File: src/rtl/alu_op_decoder.sv
// ---------------------------------------------------------------------------
// alu_op_decoder
//
// Decode stage for RV32I ALU control. An instruction accepted on the upstream
// valid/ready handshake is decoded into an ALU operation plus an operand-B
// select. The result is registered and offered to the execute stage on a
// second valid/ready handshake. Illegal instructions handed downstream are
// counted in a saturating counter.
//
// Build option:
//   ALU_DEC_SKID_EN  - when defined, a 2-entry skid buffer sits behind the
//                      decoder and o_ready comes straight from a flop.
//                      When undefined, there is a single output register and
//                      o_ready = !o_valid || i_ready.
//
// Ports:
//   i_clk          clock, rising edge
//   i_rst_n        synchronous active-low reset
//   i_flush        drop every held entry; ignore i_valid this cycle
//   i_valid/o_ready/i_instr           upstream handshake + instruction word
//   o_valid/i_ready                   downstream handshake
//   o_alu_ctrl     ALU operation (alu_op_t)
//   o_src_b_imm    operand B from immediate (1) or rs2 (0)
//   o_illegal      decoded operation is OP_INVALID
//   o_illegal_cnt  saturating count of illegal results handed downstream
// ---------------------------------------------------------------------------

package alu_op_decoder_pkg;

    typedef enum logic [3:0] {
        OP_ADD     = 4'd0,
        OP_SUB     = 4'd1,
        OP_SLL     = 4'd2,
        OP_SLT     = 4'd3,
        OP_SLTU    = 4'd4,
        OP_XOR     = 4'd5,
        OP_SRL     = 4'd6,
        OP_SRA     = 4'd7,
        OP_OR      = 4'd8,
        OP_AND     = 4'd9,
        OP_INVALID = 4'hF
    } alu_op_t;

    // One decoded result as held in the output/skid registers.
    typedef struct packed {
        alu_op_t op;
        logic    imm;
        logic    ill;
    } dec_t;

endpackage

module alu_op_decoder
    import alu_op_decoder_pkg::*;
#(
    parameter int CNT_W = 8
) (
    input  logic             i_clk,
    input  logic             i_rst_n,
    input  logic             i_flush,
    input  logic             i_valid,
    output logic             o_ready,
    input  logic [31:0]      i_instr,
    output logic             o_valid,
    input  logic             i_ready,
    output alu_op_t          o_alu_ctrl,
    output logic             o_src_b_imm,
    output logic             o_illegal,
    output logic [CNT_W-1:0] o_illegal_cnt
);

    localparam logic [6:0] OPC_LOAD   = 7'b0000011;
    localparam logic [6:0] OPC_STORE  = 7'b0100011;
    localparam logic [6:0] OPC_LUI    = 7'b0110111;
    localparam logic [6:0] OPC_AUIPC  = 7'b0010111;
    localparam logic [6:0] OPC_JAL    = 7'b1101111;
    localparam logic [6:0] OPC_JALR   = 7'b1100111;
    localparam logic [6:0] OPC_BRANCH = 7'b1100011;
    localparam logic [6:0] OPC_OP     = 7'b0110011;
    localparam logic [6:0] OPC_OPIMM  = 7'b0010011;

    localparam logic [6:0] F7_ZERO = 7'b0000000;
    localparam logic [6:0] F7_ALT  = 7'b0100000;

    localparam dec_t DEC_RST = '{op: OP_INVALID, imm: 1'b0, ill: 1'b0};

    // Register-number and immediate fields play no part in ALU selection.
    logic unused_instr_bits;
    assign unused_instr_bits = ^{i_instr[24:15], i_instr[11:7]};

    // -----------------------------------------------------------------------
    // Combinational decode
    // -----------------------------------------------------------------------
    logic [6:0] opcode;
    logic [2:0] funct3;
    logic [6:0] funct7;
    dec_t       dec;

    assign opcode = i_instr[6:0];
    assign funct3 = i_instr[14:12];
    assign funct7 = i_instr[31:25];

    // Shared funct3 map of OP / OP-IMM (funct7 qualification done by caller).
    function automatic alu_op_t f3_map(input logic [2:0] f3);
        case (f3)
            3'b000:  return OP_ADD;
            3'b001:  return OP_SLL;
            3'b010:  return OP_SLT;
            3'b011:  return OP_SLTU;
            3'b100:  return OP_XOR;
            3'b101:  return OP_SRL;
            3'b110:  return OP_OR;
            default: return OP_AND;
        endcase
    endfunction

    always_comb begin
        dec.op  = OP_INVALID;
        dec.imm = 1'b0;
        case (opcode)
            OPC_OP: begin
                if (funct7 == F7_ZERO)
                    dec.op = f3_map(funct3);
                else if (funct7 == F7_ALT && funct3 == 3'b000)
                    dec.op = OP_SUB;
                else if (funct7 == F7_ALT && funct3 == 3'b101)
                    dec.op = OP_SRA;
            end
            OPC_OPIMM: begin
                // Only the shift-immediates constrain funct7 (imm[11:5]).
                dec.imm = 1'b1;
                case (funct3)
                    3'b001: if (funct7 == F7_ZERO) dec.op = OP_SLL;
                    3'b101: begin
                        if (funct7 == F7_ZERO)     dec.op = OP_SRL;
                        else if (funct7 == F7_ALT) dec.op = OP_SRA;
                    end
                    default: dec.op = f3_map(funct3);
                endcase
            end
            OPC_LOAD, OPC_STORE, OPC_LUI, OPC_AUIPC, OPC_JAL, OPC_JALR: begin
                // Address / link / upper-immediate formation all use ADD.
                dec.op  = OP_ADD;
                dec.imm = 1'b1;
            end
            OPC_BRANCH: begin
                case (funct3)
                    3'b000, 3'b001: dec.op = OP_SUB;   // BEQ/BNE
                    3'b100, 3'b101: dec.op = OP_SLT;   // BLT/BGE
                    3'b110, 3'b111: dec.op = OP_SLTU;  // BLTU/BGEU
                    default:        dec.op = OP_INVALID;
                endcase
            end
            default: ;
        endcase
        dec.ill = (dec.op == OP_INVALID);
    end

    // -----------------------------------------------------------------------
    // Handshake, output register(s), illegal counter
    // -----------------------------------------------------------------------
    dec_t             out_q, out_d;
    logic             out_vld_q, out_vld_d;
    logic [CNT_W-1:0] cnt_q, cnt_d;
    logic             up_xfer, dn_xfer;

    // Flush suppresses both transfers so neither is counted nor stored.
    assign up_xfer = i_valid && o_ready && !i_flush;
    assign dn_xfer = out_vld_q && i_ready && !i_flush;

`ifdef ALU_DEC_SKID_EN
    dec_t skid_q, skid_d;
    logic skid_vld_q, skid_vld_d;
    logic rdy_q, rdy_d;

    // rdy_q resets high so o_ready rises as soon as reset is released.
    assign o_ready = i_rst_n && rdy_q;

    always_comb begin
        out_d      = out_q;
        out_vld_d  = out_vld_q;
        skid_d     = skid_q;
        skid_vld_d = skid_vld_q;
        if (i_flush) begin
            out_vld_d  = 1'b0;
            skid_vld_d = 1'b0;
        end else if (skid_vld_q) begin
            // Full: upstream is stalled (rdy_q low), only drain.
            if (dn_xfer) begin
                out_d      = skid_q;
                skid_vld_d = 1'b0;
            end
        end else if (out_vld_q) begin
            if (up_xfer && dn_xfer) begin
                out_d = dec;
            end else if (dn_xfer) begin
                out_vld_d = 1'b0;
            end else if (up_xfer) begin
                // Downstream stalled while o_ready was already high.
                skid_d     = dec;
                skid_vld_d = 1'b1;
            end
        end else if (up_xfer) begin
            out_d     = dec;
            out_vld_d = 1'b1;
        end
        rdy_d = !skid_vld_d;
    end
`else
    assign o_ready = i_rst_n && (!out_vld_q || i_ready);

    always_comb begin
        out_d     = out_q;
        out_vld_d = out_vld_q;
        if (i_flush) begin
            out_vld_d = 1'b0;
        end else begin
            if (dn_xfer) out_vld_d = 1'b0;
            if (up_xfer) begin
                out_d     = dec;
                out_vld_d = 1'b1;
            end
        end
    end
`endif

    always_comb begin
        cnt_d = cnt_q;
        if (dn_xfer && out_q.ill && cnt_q != {CNT_W{1'b1}})
            cnt_d = cnt_q + 1'b1;
    end

    always_ff @(posedge i_clk) begin
        if (!i_rst_n) begin
            out_q      <= DEC_RST;
            out_vld_q  <= 1'b0;
            cnt_q      <= '0;
`ifdef ALU_DEC_SKID_EN
            skid_q     <= DEC_RST;
            skid_vld_q <= 1'b0;
            rdy_q      <= 1'b1;
`endif
        end else begin
            out_q      <= out_d;
            out_vld_q  <= out_vld_d;
            cnt_q      <= cnt_d;
`ifdef ALU_DEC_SKID_EN
            skid_q     <= skid_d;
            skid_vld_q <= skid_vld_d;
            rdy_q      <= rdy_d;
`endif
        end
    end

    assign o_valid       = out_vld_q;
    assign o_alu_ctrl    = out_q.op;
    assign o_src_b_imm   = out_q.imm;
    assign o_illegal     = out_q.ill;
    assign o_illegal_cnt = cnt_q;

endmodule

File: config.mk
export PLATFORM = ihp-sg13g2
export DESIGN_NAME = alu_op_decoder
export DESIGN_NICKNAME = d
export VERILOG_FILES = /design/src/rtl/alu_op_decoder.sv
export SDC_FILE = /design/constraint.sdc
export NUM_CORES = 1
export LEC_CHECK = 0
export BUFFER_PORTS_ARGS = -buffer_cell sg13g2_buf_2
export CAP_MARGIN = 20
export CORE_MARGIN = 20
export CORE_UTILIZATION = 30
export DETAILED_ROUTE_END_ITERATION = 7
export GPL_ROUTABILITY_DRIVEN = 0
export MAX_ROUTING_LAYER = Metal4
export PLACE_DENSITY = 0.64
export SETUP_SLACK_MARGIN = 0.15
export SLEW_MARGIN = 10
export SYNTH_ARGS = -nofsm -noshare
export SYNTH_HDL_FRONTEND = slang
export SYNTH_SLANG_ARGS = --single-unit
File: constraint.sdc
create_clock -name i_clk -period 1 [get_ports i_clk]
set_input_delay 0.15 -clock i_clk [delete_from_list [all_inputs] [get_ports i_clk]]
set_output_delay 0.15 -clock i_clk [all_outputs]
set_load 0.05 [all_outputs]
==> impl_metrics.toml, run 1 <==
[timing]
finalSetupViolCount = 0
max_freq_mhz = 1070
setup_ws_ps = 66.0
finalCritPeriodShare = 0.934
slew_violations = 0
fin_setup_tns_ps = 0
holdWs_ps = 169
finClkSkew_ps = 4.66
drv_fanout = 0
hold_violations = 0
grt_setup_unrepaired = "true"
max_slew_margin = 0.913
tightest_slew_ps = 218
layout_min_cycle_time_ps = 934

[grt]
grt_pass1_wl_um = 6640
grt.overflow.total = 0
grt.total_usage = 0.0601
antenna_found_initial = 0
grt_pass1_vias = 1093
grt_max_degree = 9

[power]
power.leakage_nw = 192
sequentialPowerShare = 0.608
combPwrFrac = 0.114
switchingPower_w = 0.000246
swShare = 0.187
power.internal_w = 0.00107
ir_drop_v = 0.00437
clkPwrFrac = 0.278
power_density_nw_per_um2 = 502

[route]
dr.pass1.iters = 4
wl_per_cell_um = 21.3
drc = 0
drt_iter0_drc = 54
wirelength_um = 4470
drtAntennaViolNets = 0
num_vias = 1092
via_per_inst = 5.20

[run]
maxCapViolCount = 0

[floorplan]
num_rows = 19
dieArea_um2 = 13800
die_height_um = 118
core_area_um2 = 5550
taps = 0
pin_count = 53
fp.dieW_um = 118
initial_utilization = 0.325

[yosys]
synthSimpleGateAreaFrac = 0.342
postSynthCellCount = 127
yosysMostFrequentCell = "dfrbpq_1"
yosys_warnings = 1
synth_xor_area_frac = 0.0483
synth_mux_area_frac = 0.0101
synth.yosys.seq_area_share = 0.408
yosys.area.top_type = "dfrbpq_1"
synth_comb_area_leader = "simple AND/OR/NAND/NOR gates"
syn_area_um2 = 1800
ys_types = 28
ys.flop_type = "dfrbpq_1"
synth_top_area_frac = 0.408
avgSynthCellArea_um2 = 14.2
ys_ff_latch = 15
synth_compound_area_frac = 0.151
synth_commonest_cells = "dfrbpq_1 (15), nor2_1 (14), inv_1 (11)"
ys_top_cells_by_area = "dfrbpq_1 (41%), nor2_1 (5.6%), o21ai_1 (5.0%), xnor2_1 (4.8%), a22oi_1 (4.2%)"

[critical_path]
crit_type = "reg -> reg"
startpoint = "o_illegal_cnt[3]$_SDFFE_PN0P_"
endpoint_kind = "register"
crit_arrival_ps = 1000
path_max_fanout = 5
critPathRequiredTime_ps = 1070
r2r-start = "o_illegal_cnt[3]$_SDFFE_PN0P_"
crit_path_end = "o_illegal_cnt[3]$_SDFFE_PN0P_"
cp_common_cell = "nor3_2"
path_cells = "nand3_1, nor3_2, nor3_2, xnor2_1, nor2_1"
critPathMaxStageDelay_ps = 220
reg2reg_to = "o_illegal_cnt[3]$_SDFFE_PN0P_"
critPathLaunchType = "register"
reg2reg_depth = 5
cp_slowest_cell = "nor3_2"
reg2reg_slack_ps = 70

[hold_path]
whs_path_depth = 3
hold_path.class = "in -> reg"

[cts]
clockBufferDepth = 2
cts_made_buffers = 5
h-tree-depth = 2
cts_root_buf = "buf_4"
path_clk_slew_ps = 40
cts_hold_buf = 0
clk_latency_ps = 190
cts_sinks = 15
cts_tree = "done"

[layout]
final_core_util = 0.474
drive_gt1_frac = 0.333
area_delta_synth_final_pct = 45.8
nets = 246
antenna_cells = 0

[placement]
dp_slack_ps = -95.6
place.detailed.hpwl_um = 3430
port_buffers = 37

[status]
run_status = "finished, final reports clean"
through the flow:
stage / cell area [um2] / std cells / total power, W
2_1_floorplan: 1920 / 141 / 0.000883
3_3_place_gp: 2350 / 190 / 0.000944
3_5_place_dp: 2350 / 190 / 0.000950
4_1_cts: 2480 / 198 / 0.00132
5_1_grt: 2630 / 210 / 0.00137
6_report: 2630 / 210 / 0.00132
state kept, by name (all words and copies together), names as in the netlist:
name,flops
o_illegal,1
o_valid,1
o_src_b_imm,1
o_illegal_cnt,8
o_alu_ctrl,4
worst max-delay path: cells and delay by family (launching register included):
family	cells	cell delay, ps
and+or+nand+nor	4	510
DFF	1	210
xor gates and xnor gates	1	100
worst min-delay path by stage:
stage	slack [ps]	start	endpoint
after detailed placement	300	o_alu_ctrl[1]$_SDFFE_PN1P_	o_alu_ctrl[1]$_SDFFE_PN1P_
after global routing	170	i_flush	o_valid$_SDFFE_PP0P_
after global placement	290	o_alu_ctrl[1]$_SDFFE_PN1P_	o_alu_ctrl[1]$_SDFFE_PN1P_
after CTS	170	i_flush	o_valid$_SDFFE_PP0P_
after floorplan	240	i_rst_n	o_illegal$_SDFFE_PN0P_
final	170	i_flush	o_valid$_SDFFE_PP0P_
power groups by stage:
stage                     sequential (W)  combinational [W]  clock, W
final                           0.000802           0.000150  0.000367
after global placement          0.000811           0.000133         0
after global routing            0.000801           0.000164  0.000405
after floorplan                 0.000822          0.0000606         0
after detailed placement        0.000811           0.000139         0
after CTS                       0.000802           0.000142  0.000371
cell type report:
class                      instances  area, um2
clock buffer                       7       87.1
clock inverter                     1       5.44
fill                             358       2920
inverter                          12       67.1
multi-input combinational         99       1080
sequential                        15        749
tie                               15        109
timing repair buffer              61        535
layer usage:
metal | wire length, um | track usage
Metal5 | 0 | -
Metal2 | 2500 | 0.111
Metal3 | 1870 | 0.0668
Metal4 | 102 | 0
kinds of logic after synthesis:
kind of cell	count (synthesis)
mux	1
other cells	1
xor+xnor	6
compound gates	27
simple gates	65
buf+inv	12
flops	15
placed cells by master (no fill, tap or decap), types with 3 or more instances in the layout:
| cell type | netlist | final |
|---|---|---|
| inv_1 | 11 | 12 |
| xnor2_1 | 6 | 6 |
| buf_2 | 0 | 38 |
| buf_4 | 0 | 6 |
| buf_1 | 0 | 23 |
| nor3_2 | 3 | 7 |
| nor2_1 | 14 | 13 |
| nor2b_1 | 4 | 4 |
| nor3_1 | 7 | 3 |
| nand3_1 | 5 | 5 |
| nand2b_1 | 5 | 4 |
| nand2_1 | 8 | 8 |
| tiehi | 1 | 15 |
| dfrbpq_2 | 0 | 8 |
| nor4_2 | 1 | 4 |
| dfrbpq_1 | 15 | 7 |
| a22oi_1 | 7 | 7 |
| and2_1 | 6 | 6 |
| a21oi_1 | 7 | 5 |
| o21ai_1 | 10 | 10 |
what timing repair did:
action                     4_1_cts  5_1_grt
setup endpoints to repair       13       15
setup buffers                    0       12
gates resized for setup          6        9
pin swaps                        7       14
No activity file was read; power rests on OpenSTA's default activity.
==> inputs of run 2 (changes only) <==
BUFFER_PORTS_ARGS = not set   (was -buffer_cell sg13g2_buf_2)
DONT_BUFFER_PORTS = 1   (was not set)
PLACE_DENSITY = 0.54   (was 0.64)
clock period = 0.9 ns   (was 1 ns; I/O delays follow)
==> impl_metrics.toml, run 2 (synthesis gave the netlist of run 1 again) <==
[floorplan]
core_area_um2 = 5550
taps = 0
pin_count = 53
dieArea_um2 = 13800
initial_utilization = 0.325
fp.dieW_um = 118
num_rows = 19
die_height_um = 118

[timing]
finalCritPeriodShare = 1.03
finalSetupViolCount = 5
tightest_slew_ps = 244
layout_min_cycle_time_ps = 930
slew_violations = 0
holdWs_ps = 38.9
finClkSkew_ps = 4.99
drv_fanout = 0
max_freq_mhz = 1070
hold_violations = 0
max_slew_margin = 0.903
grt_setup_unrepaired = "true"
setup_ws_ps = -30.3

[critical_path]
crit_type = "reg -> reg"
critPathRequiredTime_ps = 940
path_max_fanout = 5
reg2reg_slack_ps = -30
critPathLaunchType = "register"
path_cells = "nand3_1, buf_4, nor3_2, buf_8, nor3_2, nand3_1, a221oi_1"
critPathMaxStageDelay_ps = 190
endpoint_kind = "register"
crit_arrival_ps = 970
cp_slowest_cell = "dfrbpq_2"

[layout]
postLayoutCellArea_um2 = 2480
mostFrequentLayoutCells = "buf_1 (26), tiehi (15), inv_1 (12), buf_2 (11)"
final_core_util = 0.447
largest_reg_flops = 8
antenna_cells = 0
instances_no_fill = 189
fillerInstances = 358
multiInputGateArea_um2 = 1090
drive_gt1_frac = 0.265
final_common_cell = "buf_1"
regArea_um2 = 748
area_delta_synth_final_pct = 37.5
nets = 225

[route]
wl_per_cell_um = 22.3
wl_metal2_um = 2320
drtAntennaViolNets = 0
via_per_inst = 5.42
drc = 0
dr.pass1.iters = 4
dr_wl_metal4_um = 62
wirelength_um = 4210
num_vias = 1024
metal3_length_um = 1830
drt_iter0_drc = 49

[cts]
cts_hold_buf = 0
cts_root_buf = "buf_4"
cts_tree = "done"
h-tree-depth = 2
clk_latency_ps = 180
cts_made_buffers = 5
clockBufferDepth = 2
cts_sinks = 15
path_clk_slew_ps = 40

[placement]
dp_cells = 170
place.detailed.hpwl_um = 3390
dpl_cell_area_um2 = 2150
port_buffers = 0

[status]
run_status = "complete, but fails checks"
failed_checks = "negative setup slack"

[grt]
grt.total_usage = 0.0590
antenna_found_initial = 0
grt.overflow.total = 0
grt_pass1_vias = 1076
grt_max_degree = 9
grt_pass1_wl_um = 6390

[power]
power_density_nw_per_um2 = 567
ir_drop_v = 0.00594
power.leakage_nw = 201

[hold_path]
hold_path.class = "in -> reg"

[run]
maxCapViolCount = 0
run 2: worst paths after layout:
path | start | endpoint | cells past startpoint
hold / removal | i_rst_n | o_src_b_imm$_SDFFE_PN0P_ | 2
setup / recovery | o_illegal_cnt[0]$_SDFFE_PN0P_ | o_illegal_cnt[5]$_SDFFE_PN0P_ | 7
hold reg to reg | o_alu_ctrl[1]$_SDFFE_PN1P_ | o_alu_ctrl[1]$_SDFFE_PN1P_ | 2
setup reg to reg | o_illegal_cnt[0]$_SDFFE_PN0P_ | o_illegal_cnt[5]$_SDFFE_PN0P_ | 7
run 2: metal layers:
metal | GRT usage | part of all wire
Metal2 | 0.107 | 0.55
Metal4 | 0 | 0.015
Metal3 | 0.0675 | 0.43
Metal5 | - | 0
run 2: worst max-delay path, delay by kind of cell (launching register included):
kind	cells	cell delay, ps
DFF	1	190
and+or+nand+nor	4	270
buffers and inverters	2	180
AOI/OAI and AO/OA	1	150
run 2: what timing repair did:
action                     4_1_cts  5_1_grt
setup buffers                    3        8
setup endpoints to repair       18       24
gates resized for setup         10       21
pin swaps                        7       15
gates cloned                     0        0
run 2: power by group:
| part | switching (W) | internal (W) |
|---|---|---|
| clock network | 0.000166 | 0.000232 |
| registers | 0.00000246 | 0.000888 |
| logic | 0.0000734 | 0.0000444 |
run 2: through the flow:
step / power [W] / setup TNS (ps) / worst slack (ps)
floorplan: 0.000981 / -812 / -135
global placement: 0.00100 / -351 / -77.4
detailed placement: 0.00101 / -428 / -93.9
CTS: 0.00141 / -9.94 / -8.45
global route: 0.00145 / -431 / -90.6
finish: 0.00141 / -67.9 / -30.3
run 2: final cells by class:
| cell class | instances | share of cell area |
|---|---|---|
| multi-input cells | 99 | 0.440 |
| flip-flops and latches | 15 | 0.301 |
| repair buffers | 40 | 0.151 |
| tie cells | 15 | 0.0439 |
| clock buffers | 7 | 0.0351 |
| inverters | 12 | 0.0271 |
| clock inverters | 1 | 0.00219 |
